[src/rtl/gray_codec_pkg.sv]
// Shared types and chunk-geometry helpers for the pipelined Gray/binary codec.
package gray_codec_pkg;

  typedef enum logic {G2B = 1'b0, B2G = 1'b1} codec_mode_e;

  function automatic int chunk_width(input int data_width, input int stages);
    return (data_width + stages - 1) / stages;
  endfunction

  // Low bit of stage s's chunk; trailing chunks may run past bit 0.
  function automatic int chunk_lo(input int s, input int data_width, input int stages);
    int lo;
    lo = data_width - (s + 1) * chunk_width(data_width, stages);
    return (lo < 0) ? 0 : lo;
  endfunction

endpackage

[src/rtl/gray_codec_stage.sv]
// One pipeline stage: resolves its chunk of the Gray-to-binary prefix XOR and
// holds the valid/mode/data registers for the word it carries.
module gray_codec_stage
  import gray_codec_pkg::*;
#(
  parameter int DATA_WIDTH = 16,
  parameter int STAGE_IDX  = 0,
  parameter int STAGES     = 4
) (
  input  logic                  clk,
  input  logic                  resetn,
  input  logic                  flush,
  input  logic                  ld,
  input  logic                  adv,
  input  logic                  up_mode,
  input  logic [DATA_WIDTH-1:0] up_data,
  output logic                  valid,
  output logic                  mode,
  output logic [DATA_WIDTH-1:0] data
);

  localparam int CW = chunk_width(DATA_WIDTH, STAGES);
  localparam int HI = DATA_WIDTH - 1 - STAGE_IDX * CW;

  logic [DATA_WIDTH-1:0] conv;
  logic                  valid_q, valid_d, mode_q, mode_d;
  logic [DATA_WIDTH-1:0] data_q, data_d;

  if (HI >= 0) begin : g_chain
    localparam int LO   = chunk_lo(STAGE_IDX, DATA_WIDTH, STAGES);
    localparam int SEED = (STAGE_IDX == 0) ? 0 : HI + 1;
    logic acc;

    // Bits above HI are already binary, so bit HI+1 seeds this chunk.
    always_comb begin
      conv = up_data;
      acc  = (STAGE_IDX == 0) ? 1'b0 : up_data[SEED];
      if (up_mode == G2B) begin
        for (int i = HI; i >= LO; i--) begin
          acc     = acc ^ up_data[i];
          conv[i] = acc;
        end
      end
    end
  end else begin : g_pass
    assign conv = up_data;
  end

  always_comb begin
    valid_d = valid_q;
    mode_d  = mode_q;
    data_d  = data_q;
    if (ld) begin
      valid_d = 1'b1;
      mode_d  = up_mode;
      data_d  = conv;
    end else if (adv) begin
      valid_d = 1'b0;
    end
    if (flush) valid_d = 1'b0;
  end

  always_ff @(posedge clk or negedge resetn) begin
    if (!resetn) begin
      valid_q <= 1'b0;
      mode_q  <= 1'b0;
      data_q  <= '0;
    end else begin
      valid_q <= valid_d;
      mode_q  <= mode_d;
      data_q  <= data_d;
    end
  end

  assign valid = valid_q;
  assign mode  = mode_q;
  assign data  = data_q;

endmodule

[src/rtl/gray_codec_pipe.sv]
// Pipelined Gray<->binary converter with valid/ready on both sides; the
// direction travels with each word so mixed-mode streams need no bubbles.
module gray_codec_pipe
  import gray_codec_pkg::*;
#(
  parameter int DATA_WIDTH = 16,
  parameter int STAGES     = 4
) (
  input  logic                         clk,
  input  logic                         resetn,
  input  logic                         flush,
  input  logic                         in_valid,
  output logic                         in_ready,
  input  logic                         in_mode,
  input  logic [DATA_WIDTH-1:0]        in_data,
  output logic                         out_valid,
  input  logic                         out_ready,
  output logic                         out_mode,
  output logic [DATA_WIDTH-1:0]        out_data,
  output logic [$clog2(STAGES+1)-1:0]  count
);

  localparam int CNT_W = $clog2(STAGES + 1);

  logic [STAGES-1:0]                 vld, mde, adv, ld;
  logic [STAGES-1:0][DATA_WIDTH-1:0] dat;
  logic [DATA_WIDTH-1:0]             in_conv;
  logic                              in_acc;
  logic [CNT_W-1:0]                  count_q, count_d;

  // Ready ripples back from out_ready so a full pipe can move every cycle.
  always_comb begin
    adv = '0;
    adv[STAGES-1] = vld[STAGES-1] & out_ready;
    for (int s = STAGES - 2; s >= 0; s--)
      adv[s] = vld[s] & (~vld[s+1] | adv[s+1]);
  end

  assign in_ready = ~vld[0] | adv[0];
  assign in_acc   = in_valid & in_ready & ~flush;
  assign in_conv  = in_mode ? (in_data ^ (in_data >> 1)) : in_data;

  always_comb begin
    ld    = adv << 1;
    ld[0] = in_acc;
  end

  for (genvar s = 0; s < STAGES; s++) begin : g_stage
    logic                  up_mode;
    logic [DATA_WIDTH-1:0] up_data;
    if (s == 0) begin : g_head
      assign up_mode = in_mode;
      assign up_data = in_conv;
    end else begin : g_body
      assign up_mode = mde[s-1];
      assign up_data = dat[s-1];
    end

    gray_codec_stage #(
      .DATA_WIDTH (DATA_WIDTH),
      .STAGE_IDX  (s),
      .STAGES     (STAGES)
    ) u_stage (
      .clk     (clk),
      .resetn  (resetn),
      .flush   (flush),
      .ld      (ld[s]),
      .adv     (adv[s]),
      .up_mode (up_mode),
      .up_data (up_data),
      .valid   (vld[s]),
      .mode    (mde[s]),
      .data    (dat[s])
    );
  end

  always_comb begin
    count_d = count_q + CNT_W'(in_acc) - CNT_W'(adv[STAGES-1]);
    if (flush) count_d = '0;
  end

  always_ff @(posedge clk or negedge resetn) begin
    if (!resetn) count_q <= '0;
    else         count_q <= count_d;
  end

  assign count     = count_q;
  assign out_valid = vld[STAGES-1];
  assign out_mode  = mde[STAGES-1];
  assign out_data  = dat[STAGES-1];

endmodule
[config.mk]
export PLATFORM = ihp-sg13g2
export DESIGN_NAME = gray_codec_pipe
export DESIGN_NICKNAME = d
export VERILOG_FILES = /design/src/rtl/gray_codec_pkg.sv /design/src/rtl/gray_codec_stage.sv /design/src/rtl/gray_codec_pipe.sv
export SDC_FILE = /design/constraint.sdc
export NUM_CORES = 1
export LEC_CHECK = 0
export BUFFER_PORTS_ARGS = -buffer_cell sg13g2_buf_2
export CORE_UTILIZATION = 40
export DETAILED_ROUTE_END_ITERATION = 16
export PLACE_DENSITY = 0.59
export SLEW_MARGIN = 10
export SYNTH_ARGS = -nofsm -noshare
export SYNTH_HDL_FRONTEND = slang
export SYNTH_SLANG_ARGS = --single-unit
[constraint.sdc]
create_clock -name clk -period 2.8 [get_ports clk]
set_input_delay 0.14 -clock clk [delete_from_list [all_inputs] [get_ports clk]]
set_output_delay 0.14 -clock clk [all_outputs]
set_load 0.005 [all_outputs]
### Yosys cells after proc, flatten, opt, wreduce, memory -nomap -nowiden

Cells that the tools add are included.

* bitwise operators: 31
* reduce and logical (&&, ||, !) cells: 4
* muxes and demuxes: 18
* $add $sub $neg: 2

Operator list (count)
* $mux W16: 1
* $xor A16 B15 Y16: 1
* $xor A1 B1 Y1: 15
* $mux W1: 12
* $mux W4: 3
* $reduce_bool A3 Y1: 4
* $and A1 B1 Y1: 6
* $mux W3: 2
* $not A1 Y1: 5
* $or A1 B1 Y1: 4
* $add A3 B1 Y3: 1
* $sub A3 B1 Y3: 1

* word-level logic and storage cells: 68
* register bits after elaboration: 75

### Longest topological paths before layout

Gate-level depths: netlist (run 1).

* depth after elaboration: 13
* mapped depth: 6
* depth with buffers taken out: 5

### Hierarchy

Synthesis (run 1) repeated with hierarchy kept, for this count alone.

* cells, all modules: 292
* area total of the unflattened synthesis: 6337.7 sq um

By module, submodules not included
* gray_codec_stage (g_stage[1].u_stage ...): cells an instance 58, times used 3, area each 1398.9 sq um
* gray_codec_stage (g_stage[0].u_stage): cells an instance 57, times used 1, area each 1397.1 sq um
* gray_codec_pipe: cells an instance 61, times used 1, area each 743.9 sq um

### Worst setup path after synthesis (run 1)

No wires, ideal clock.

* path kind: flip-flop to flip-flop
* start point: register g_stage[3].u_stage.valid_q
* end point: register g_stage[0].u_stage.data_q[11]
* path slack: 1.732 ns
* arrival: 0.940 ns
* setup time: 0.127 ns
* data required time: 2.673 ns
* buffers on the path: 1
* cell stages (with the launch flop): 7
* path through: dfrbpq_1 -> nor2b_2 -> nand4_1 -> nand2_2 -> buf_8 -> nand2_1 -> o21ai_1

* longest elaborated chain between the ends: 10
* elaborated cells between the ends (all ways): 11

RTL lines
* start, declared: line gray_codec_stage.sv:26 `logic valid_q, valid_d, mode_q, mode_d;`
* start signal, assigned: line gray_codec_stage.sv:69 `valid_q <= valid_d;`
* $and A1 B1 Y1 / $not A1 Y1 (equally long branches): line gray_codec_pipe.sv:34, gray_codec_pipe.sv:36
* $or A1 B1 Y1 *: line gray_codec_pipe.sv:36 `adv[s] = vld[s] & (~vld[s+1] | adv[s+1]);`
* $and A1 B1 Y1 *: line gray_codec_pipe.sv:36
* $or A1 B1 Y1 *: line gray_codec_pipe.sv:36
* $and A1 B1 Y1 *: line gray_codec_pipe.sv:36
* $or A1 B1 Y1 *: line gray_codec_pipe.sv:36
* $and A1 B1 Y1 *: line gray_codec_pipe.sv:36
* $or A1 B1 Y1 *: line gray_codec_pipe.sv:39 `assign in_ready = ~vld[0] | adv[0];`
* named net in_ready: line gray_codec_pipe.sv:13 `output logic in_ready,`
* $and A1 B1 Y1 * (2 in series): line gray_codec_pipe.sv:40 `assign in_acc = in_valid & in_ready & ~flush;`
* end signal, assigned: line gray_codec_stage.sv:71 `data_q <= data_d;`
* end, declared: line gray_codec_stage.sv:27 `logic [DATA_WIDTH-1:0] data_q, data_d;`

Mark *: on every way through the listed nets, which the timed path passes. The rest lies on a longest branch.
A chain may end at the register's enable or synchronous reset.

### Worst setup path after layout (run 1)

* start point: register g_stage[3].u_stage.valid_q
* end point: register g_stage[3].u_stage.data_q[6]

* longest elaborated chain between the ends: 3
* elaborated cells between the ends (all ways): 4

RTL lines (line)
* $and A1 B1 Y1 / $not A1 Y1 (equally long branches): gray_codec_pipe.sv:34, gray_codec_pipe.sv:36
* $or A1 B1 Y1 *: gray_codec_pipe.sv:36
* $and A1 B1 Y1 *: gray_codec_pipe.sv:36
* end signal, assigned: gray_codec_stage.sv:71
* end, declared: gray_codec_stage.sv:27

Mark *: on every way between the ends. The rest lies on a longest branch, timed or not.

==> impl_metrics.env, run 1 <==
export IMPL_max_freq_mhz=756
export IMPL_clk_path_buf_depth=2
export IMPL_grt_pass1_wl_um=13500
export IMPL_use_metal2_pct=10.3
export IMPL_cts_buffers=17
export IMPL_finClkSkew_ps=2.18
export IMPL_worstPathRequired_ps=3010
export IMPL_syn_num_nets=315
export IMPL_hold_path_class="in -> async"
export IMPL_syn_avg_cell_area_um2=21.1
export IMPL_path_cells="nor2b_2, nand2b_2, buf_1, buf_1, buf_1, mux2_1"
export IMPL_register_area_um2=3670
export IMPL_grt_busiest_layer="Metal2"
export IMPL_crit_fanout=8
export IMPL_via_per_inst=5.58
export IMPL_post_route_util_pct=47.2
export IMPL_first_global_vias=2317
export IMPL_grtUsageTotal_pct=4.57
export IMPL_io_buffers=43
export IMPL_multiInputGateArea_um2=2330
export IMPL_overflow=0
export IMPL_drtAntennaViolNets=0
export IMPL_nets=393
export IMPL_cts_tree="done"
export IMPL_initial_core_util_pct=41.3
export IMPL_antenna_found_initial=0
export IMPL_ys_flop_type="dfrbpq_1"
export IMPL_tns_ps=0
export IMPL_netlist_instances=293
export IMPL_cp_data_arrival_time_ps=1530
export IMPL_critPathKind="reg -> reg"
export IMPL_syn2layout_area_growth_pct=14.4
export IMPL_htree_levels=4
export IMPL_nFillCells=871
export IMPL_finalPower_mw=3.16
export IMPL_n_antenna_cell=0
export IMPL_startpoint_type="flip-flop"
export IMPL_die_x_um=159
export IMPL_num_vias=2086
export IMPL_synth_top_area_share_pct=59.4
export IMPL_cts_root_buf="buf_4"
export IMPL_clkTransAtPathRegs_ps=30
export IMPL_grt_metal3_usage_pct=8.22
export IMPL_boundaryPins=44
export IMPL_insertion_delay_ps=330
export IMPL_post_drt_wl_per_cell_um=21.4
export IMPL_drt_first_pass_iters=4
export IMPL_power_density_nw_per_um2=446
export IMPL_hold_viol_final=0
export IMPL_core_um2=15000
export IMPL_drc=0
export IMPL_p_leak_nw=536
export IMPL_gp_congestion=0.507
export IMPL_synth_yosys_seq_area_share_pct=59.4
export IMPL_status="complete, but fails checks"
export IMPL_tap_cells=0
export IMPL_violations="max-fanout violations"
export IMPL_cp_end_kind="flip-flop"
export IMPL_critPathMaxStageDelay_ps=220
export IMPL_setup_viol=0
export IMPL_die_area_um2=25400
export IMPL_drive_gt1_share_pct=17.9
export IMPL_finalCritPeriodShare_pct=47.2
export IMPL_synth_top_area_cell="dfrbpq_1"
export IMPL_ir_drop_mv=8.24
export IMPL_fin_crit_ps=1320
export IMPL_synth_warnings=1
export IMPL_cpMostUsedCell="buf_1"
export IMPL_stdcell_area_um2=7080
export IMPL_hold_slack_ps=37.9
export IMPL_worstMarginPinSlew_ps=277
export IMPL_critPathSlowestCell="buf_1"
export IMPL_drv_cap=0
export IMPL_hpwl_um=6270
export IMPL_synthTopCellsByArea="dfrbpq_1 (59%), mux2_1 (11%), xnor2_1 (5.4%), nand2_1 (5.0%), o21ai_1 (4.0%)"
export IMPL_worstRegToRegCells=6
export IMPL_use_metal4_pct=0
export IMPL_drt_initial_drc_count=89
export IMPL_grt_max_degree=17
export IMPL_ys_seq_elements=75
export IMPL_cts_num_sinks=75
export IMPL_routed_wl_um=8010
export IMPL_drv_slew=0
export IMPL_synthesis_area_um2=6180
export IMPL_slew_headroom_pct=89.0
export IMPL_rows=32
export IMPL_ys_types=28
export IMPL_rsz0062_at_grt="no"
export IMPL_drv_fanout=1
export IMPL_placed_cell_area_um2=6620
export IMPL_die_y_um=159
==> cell usage in the layout, fill, tap and decap left out, types with 2 or more instances in the layout <==
cell / n
a21oi_2: 2
nor2b_1: 6
a21o_1: 2
dlygate4sd3_1: 2
dfrbpq_1: 75
nand3_1: 4
nand4_1: 5
inv_1: 15
or3_1: 2
mux2_2: 2
xnor2_1: 23
a21oi_1: 4
mux2_1: 37
nand2_1: 43
buf_2: 43
xor2_1: 16
nor2_1: 15
buf_8: 16
buf_1: 24
o21ai_1: 27
nand3b_1: 2
==> critical path, delay by kind of cell (launching register included) <==
| family | cells | cell delay [ps] |
|---|---|---|
| buf+inv | 3 | 530 |
| simple gates | 2 | 290 |
| flops | 1 | 190 |
| mux | 1 | 200 |
==> layout make-up <==
type                    instances  share of cell area, %
clock inverters                 5                  0.385
inverters                      10                  0.769
multi-input cells             198                   32.9
clock buffers                  17                   5.54
repair buffers                 69                   8.44
flip-flops and latches         75                   51.9
==> Yosys cell counts, types with 2 or more instances <==
cell and count:
or3_1 2, nand3_1 4, a21o_1 2, buf_8 3, dfrbpq_1 75, nand4_1 5
nand3b_1 2, a21oi_1 4, o21ai_1 27, mux2_2 2, buf_1 6, mux2_1 37
inv_1 10, nor2b_1 6, nand2_1 43, nor2_1 15, a21oi_2 2, xnor2_1 23
xor2_1 16
==> sequential cells by signal (all words and copies together) (netlist names) <==
signal                 cells
count                      3
g_stage.u_stage.valid      4
g_stage.u_stage.data      64
g_stage.u_stage.mode       4
==> metal layers <==
| metal | part of all wire, % | routed length (um) | vias up |
|---|---|---|---|
| Metal1 | - | - | 1205 |
| Metal2 | 51 | 4060 | 874 |
| Metal3 | 49 | 3920 | 7 |
| Metal4 | 0.32 | 26 | 0 |
| Metal5 | 0 | 0 | - |
==> kinds of logic (layout without fill, tap and decap cells) <==
family          Yosys count  count (layout)  synth area share, %
flops                    75              75                 59.4
mux                      39              39                 11.5
xor+xnor                 39              39                 9.15
buf+inv                  20             101                 2.88
simple gates             84              84                 11.4
compound gates           36              36                 5.60
==> per-stage QoR <==
step                worst slack (ps)  instances
floorplan                       1730        293
global placement                1500        350
detailed placement              1480        350
CTS                             1470        374
global route                    1370        374
finish                          1480        374
==> power breakdown <==
group / total [mW] / switching, mW / internal, mW
sequential: 1.99 / 0.124 / 1.86
clock: 0.697 / 0.262 / 0.435
combinational: 0.472 / 0.189 / 0.283
==> worst paths after layout <==
path	startpoint	to	slack, ps
max	g_stage[3].u_stage.valid	g_stage[3].u_stage.data[6]	1480
min	resetn	g_stage[3].u_stage.data[2]	40
max in group asynchronous	resetn	g_stage[0].u_stage.data[5]	1980
min in group clk	in_data[0]	g_stage[0].u_stage.data[0]	40
max reg2reg	g_stage[3].u_stage.valid	g_stage[3].u_stage.data[6]	1480
min reg2reg	g_stage[0].u_stage.data[4]	g_stage[0].u_stage.data[4]	280
==> timing repair <==
| item | CTS | global route |
|---|---|---|
| setup buffers | 0 | 0 |
| resized for setup | 0 | 0 |
| setup endpoints to repair | 0 | 0 |
| endpoints found under the hold margin | 7 | 0 |
| hold buffers | 2 | 0 |
Power figures use the tool's default switching activity.
==> run 2: changes to the inputs <==
Settings changed: PLACE_DENSITY 0.59 to 0.61.
Clock period 2.8 ns to 1.1 ns, I/O delays scaled along.
==> run 2 against run 1 <==
Net effect:
- worst hold slack worse by 28 ps
- flip-flop and latch count did not move
- register-to-register slack worse by 1400 ps
- clock power grew to 2.6 times the previous value
- setup slack worse by 1400 ps
- sequential share of layout area is 4.1 points lower
- highest routed layer unchanged
- the flow still finishes with violations (max-fanout violations)
- largest cell class unchanged
- count of clock-buffer cells in the layout unchanged
- power grew to 2.6 times the previous value
- combinational power rose to 2.8 times the previous value
- core utilization is 4.1 points higher
- final cell count increased by 10%
==> impl_metrics.env, run 2 (same netlist as run 1, synthesis figures left out) <==
export IMPL_worstMarginPinSlew_ps=227
export IMPL_layoutNonFillerInstCount=413
export IMPL_p_leak_nw=508
export IMPL_placed_cells=364
export IMPL_overflow=0
export IMPL_drive_gt1_share_pct=20.8
export IMPL_clk_path_buf_depth=2
export IMPL_core_um2=15000
export IMPL_drv_slew=0
export IMPL_syn2layout_area_growth_pct=24.4
export IMPL_drtAntennaViolNets=0
export IMPL_die_x_um=159
export IMPL_n_antenna_cell=0
export IMPL_setup_viol=0
export IMPL_io_buffers=43
export IMPL_worstPathRequired_ps=1300
export IMPL_htree_levels=4
export IMPL_cts_buffers=17
export IMPL_layout_common_cells="dfrbpq_1 (73), buf_2 (50), nand2_1 (42)"
export IMPL_die_area_um2=25400
export IMPL_finClkSkew_ps=5.33
export IMPL_rows=32
export IMPL_grt_pass1_wl_um=14300
export IMPL_nFillCells=839
export IMPL_max_freq_mhz=977
export IMPL_grtUsageTotal_pct=4.85
export IMPL_nets=432
export IMPL_slew_headroom_pct=90.9
export IMPL_die_y_um=159
export IMPL_fin_crit_ps=1020
export IMPL_stdcell_area_um2=7690
export IMPL_cts_root_buf="buf_4"
export IMPL_ir_drop_mv=15.0
export IMPL_via_per_inst=5.46
export IMPL_violations="max-fanout violations"
export IMPL_hpwl_um=6480
export IMPL_critPathKind="reg -> reg"
export IMPL_drv_fanout=1
export IMPL_cts_num_sinks=75
export IMPL_cts_tree="done"
export IMPL_finalPower_mw=8.16
export IMPL_startpoint_type="flip-flop"
export IMPL_gp_congestion=0.497
export IMPL_insertion_delay_ps=330
export IMPL_hold_viol_final=0
export IMPL_cp_data_arrival_time_ps=1220
export IMPL_post_drt_wl_per_cell_um=20.3
export IMPL_layout_commonest_cell="dfrbpq_1"
export IMPL_drv_cap=0
export IMPL_largest_reg_flops=64
export IMPL_power_density_nw_per_um2=1060
export IMPL_tap_cells=0
export IMPL_initial_core_util_pct=41.3
export IMPL_status="complete, but fails checks"
export IMPL_drt_initial_drc_count=68
export IMPL_drt_first_pass_iters=4
export IMPL_first_global_vias=2473
export IMPL_rsz0062_at_grt="yes"
export IMPL_post_route_util_pct=51.4
export IMPL_placed_cell_area_um2=6880
export IMPL_drc=0
export IMPL_crit_fanout=8
export IMPL_cp_end_kind="flip-flop"
export IMPL_grt_max_degree=17
export IMPL_clkTransAtPathRegs_ps=30
export IMPL_num_vias=2253
export IMPL_finalCritPeriodShare_pct=93.1
export IMPL_hold_path_class="in -> reg"
export IMPL_routed_wl_um=8400
export IMPL_boundaryPins=44
export IMPL_antenna_found_initial=0
run 2: changes by cell type in the layout (fill, tap and decap cells not counted):
cell / before / now
buf_1: 24 / 30
dlygate4sd3_1: 2 / 19
dfrbpq_2: 0 / 2
nand2_1: 43 / 42
buf_16: 0 / 1
nand2_2: 1 / 2
dfrbpq_1: 75 / 73
buf_4: 1 / 2
buf_2: 43 / 50
buf_8: 16 / 23
run 2: final timing paths:
path	startpoint	end	slack (ps)	cells after the start
min reg2reg	g_stage[3].u_stage.data[2]	g_stage[3].u_stage.data[2]	280	2
max in group asynchronous	resetn	g_stage[3].u_stage.data[15]	410	4
max	g_stage[3].u_stage.valid	g_stage[1].u_stage.data[11]	80	8
min	in_data[12]	g_stage[0].u_stage.data[11]	10	4
min in group asynchronous	resetn	g_stage[0].u_stage.data[2]	330	2
max reg2reg	g_stage[3].u_stage.valid	g_stage[1].u_stage.data[11]	80	8
run 2: cell type report:
| cell class | count | area, um2 | area share (%) |
|---|---|---|---|
| Clock buffer | 17 | 392 | 5.09 |
| Timing Repair Buffer | 108 | 1210 | 15.7 |
| Clock inverter | 5 | 27.2 | 0.354 |
| Multi-Input combinational cell | 198 | 2340 | 30.4 |
| Inverter | 10 | 54.4 | 0.708 |
| Sequential cell | 75 | 3680 | 47.8 |
run 2: what timing repair did:
item / 4_1_cts / 5_1_grt
setup buffers: 0 / 8
endpoints found under the setup margin: 1 / 21
resized for setup: 0 / 7
pin swaps: 1 / 5
endpoints found under the hold margin: 22 / 0
hold buffers: 19 / 0
run 2: power by group:
group | internal [mW] | switching, mW
Combinational | 0.810 | 0.508
Sequential | 4.75 | 0.311
Clock | 1.11 | 0.675
run 2: worst max-delay path, stage by stage (launching register included):
cell,delay (ps)
dfrbpq_1,190
nor2b_2,110
buf_2,90
nand3_1,110
nand2_2,90
buf_8,90
buf_4,110
nand2_1,60
o21ai_1,40
run 2: per-layer routing:
metal / vias to the layer above / wire, um / track usage (%)
Metal1: 1283 / - / -
Metal2: 964 / 4310 / 11.1
Metal3: 6 / 4060 / 8.58
Metal4: 0 / 35 / 0
Metal5: - / 0 / 0
run 2: through the flow:
stage,hold WS [ps],setup TNS (ps),setup WS [ps]
2_1_floorplan,108,0,32.4
3_5_place_dp,242,0,27.1
4_1_cts,8.08,0,2.52
5_1_grt,8.47,-22.1,-11.4
3_3_place_gp,244,0,56.2
6_report,10.2,0,76.1
==> run 3: changes to the inputs <==
Settings changed: ABC_AREA from default to 1.
==> run 3 against run 2 <==
Net effect:
- first-iteration DRC count rose by 57%
- the flow still finishes with violations (max-fanout violations)
- flip-flop and latch count did not move
- final area fell by 1.8%
- critical path type unchanged
- largest power group unchanged
- highest routed layer is now Metal5
- sequential share of layout area rose by 0.87 points
==> impl_metrics.env, run 3 <==
export IMPL_die_area_um2=24900
export IMPL_cts_buffers=17
export IMPL_die_y_um=158
export IMPL_insertion_delay_ps=330
export IMPL_grtUsageTotal_pct=5.06
export IMPL_synth_commonest_cells="dfrbpq_1 (75), nand2_1 (56), o21ai_1 (41), inv_1 (31)"
export IMPL_drv_fanout=1
export IMPL_yosysMostFrequentCell="dfrbpq_1"
export IMPL_drc=0
export IMPL_ys_seq_elements=75
export IMPL_layout_commonest_cell="dfrbpq_1"
export IMPL_grt_max_degree=17
export IMPL_htree_levels=4
export IMPL_setup_viol=0
export IMPL_tap_cells=0
export IMPL_n_antenna_cell=0
export IMPL_fin_crit_ps=1060
export IMPL_drv_cap=0
export IMPL_finalCritPeriodShare_pct=96.6
export IMPL_violations="max-fanout violations"
export IMPL_cts_tree="done"
export IMPL_nets=463
export IMPL_clkPwrFrac_pct=23.2
export IMPL_netlist_instances=323
export IMPL_gp_congestion=0.478
export IMPL_post_route_util_pct=51.0
export IMPL_synth_top_area_share_pct=60.9
export IMPL_layoutNonFillerInstCount=444
export IMPL_ys_flop_type="dfrbpq_1"
export IMPL_layout_common_cells="dfrbpq_1 (74), nand2_1 (56), buf_2 (53)"
export IMPL_placed_cells=393
export IMPL_drive_gt1_share_pct=19.1
export IMPL_synthesis_area_um2=6030
export IMPL_via_per_inst=5.26
export IMPL_drt_initial_drc_count=107
export IMPL_syn_num_nets=345
export IMPL_worstMarginPinSlew_ps=224
export IMPL_rows=32
export IMPL_syn_avg_cell_area_um2=18.7
export IMPL_setup_ws_ps=37.7
export IMPL_synth_warnings=1
export IMPL_hold_path_class="in -> reg"
export IMPL_p_sw_share_pct=18.1
export IMPL_synth_yosys_seq_area_share_pct=60.9
export IMPL_max_freq_mhz=941
export IMPL_synth_top_area_cell="dfrbpq_1"
export IMPL_overflow=0
export IMPL_rsz0062_at_grt="yes"
export IMPL_clkTransAtPathRegs_ps=30
export IMPL_power_density_nw_per_um2=1020
export IMPL_cts_num_sinks=75
export IMPL_intPower_mw=6.33
export IMPL_core_um2=14800
export IMPL_nFillCells=825
export IMPL_startpoint_type="flip-flop"
export IMPL_syn2layout_area_growth_pct=25.2
export IMPL_routed_wl_um=8630
export IMPL_antenna_found_initial=0
export IMPL_cp_data_arrival_time_ps=1280
export IMPL_io_buffers=43
export IMPL_ys_types=23
export IMPL_ir_drop_mv=14.0
export IMPL_finalPower_mw=7.74
export IMPL_post_place_ws_ps=-7.23
export IMPL_p_leak_nw=505
export IMPL_synthTopCellsByArea="dfrbpq_1 (61%), nand2_1 (6.7%), o21ai_1 (6.2%), mux2_1 (5.7%), xor2_1 (4.6%)"
export IMPL_largest_reg_flops=64
export IMPL_critPathKind="reg -> reg"
export IMPL_die_x_um=158
export IMPL_boundaryPins=44
export IMPL_drtAntennaViolNets=0
export IMPL_finClkSkew_ps=3.49
export IMPL_worstPathRequired_ps=1320
export IMPL_power_switching_mw=1.40
export IMPL_combPwrFrac_pct=14.4
export IMPL_hpwl_um=6660
export IMPL_num_vias=2334
export IMPL_drv_slew=0
export IMPL_status="complete, but fails checks"
export IMPL_hold_viol_final=0
export IMPL_sequentialPowerShare_pct=62.4
export IMPL_clk_path_buf_depth=2
export IMPL_initial_core_util_pct=40.7
export IMPL_grt_pass1_wl_um=14300
export IMPL_slew_headroom_pct=91.1
export IMPL_first_global_vias=2483
export IMPL_crit_fanout=3
export IMPL_post_drt_wl_per_cell_um=19.4
export IMPL_cts_root_buf="buf_4"
export IMPL_drt_first_pass_iters=4
export IMPL_cp_end_kind="flip-flop"
==> run 3: changes by cell type in the layout (fill, tap and decap cells not counted), moves of 4 or more <==
cell	delta
mux2_1	-18
nand4_1	-4
nand2_1	+14
buf_8	-5
inv_1	+21
o21ai_1	+14
xnor2_1	-12
dlygate4sd3_1	+6
a21oi_1	+15
==> run 3: stage by stage <==
step	hold slack, ps	setup TNS (ps)	instance area, um2
finish	0.0289	0	7550
global route	2.61	-83.2	7550
CTS	1.05	0	7510
detailed placement	225	-7.23	6670
global placement	228	0	6670
floorplan	108	0	6030
==> run 3: cell families after synthesis <==
group | synth area share [%]
and+or+nand+nor | 11.5
buffers and inverters | 4.48
xor gates and xnor gates | 7.22
muxes | 5.72
AOI/OAI and AO/OA | 10.2
DFF | 60.9
==> run 3: final timing paths <==
kind                                             from                          end  slack (ps)  depth (start not counted)
min                                           in_mode      g_stage[0].u_stage.mode        0.03                          3
max in group asynchronous                      resetn      g_stage[2].u_stage.mode         380                          4
max reg2reg                  g_stage[3].u_stage.valid                     count[2]          40                         10
max                          g_stage[3].u_stage.valid                     count[2]          40                         10
min reg2reg                g_stage[0].u_stage.data[2]   g_stage[0].u_stage.data[2]         290                          2
min in group asynchronous                      resetn  g_stage[2].u_stage.data[11]         350                          2
==> run 3: critical path, cell delays in order (launching register included) <==
cell and delay, ps:
dfrbpq_2 190, inv_2 30, nor2_2 50, nand4_1 160, nand2_2 80, a21oi_1 110, nor2_2 100, nand2_2 70
nand2_1 40, nand2b_1 50, nor2b_1 70
==> run 3: power groups by stage <==
stage          combinational, mW  sequential, mW  clock (mW)
2_1_floorplan              0.649            4.82           0
3_3_place_gp                1.04            4.87           0
3_5_place_dp                1.06            4.88           0
4_1_cts                     1.13            4.85        1.83
5_1_grt                     1.27            4.91        1.95
6_report                    1.11            4.83        1.79
==> run 3: final cells by class <==
class	count	area, um2	area share (%)
Sequential cell	75	3680	48.7
Multi-Input combinational cell	204	2100	27.8
Timing Repair Buffer	111	1180	15.7
Clock buffer	17	392	5.19
Inverter	32	176	2.33
Clock inverter	5	27.2	0.360
==> run 3: what timing repair did <==
item	CTS	global route
endpoints found under the setup margin	1	35
setup buffers	2	2
gates resized for setup	0	8
endpoints found under the hold margin	25	0
hold buffers	25	0
gates cloned	0	0
pin swaps	1	2
==> run 3: per-layer routing <==
layer	up-vias	global-route usage (%)	share of wire (%)	wire [um]
Metal4	4	0	0.38	33
Metal3	9	8.28	46	4010
Metal2	973	12.4	53	4570
Metal5	-	0	0.093	8
Metal1	1348	-	-	-
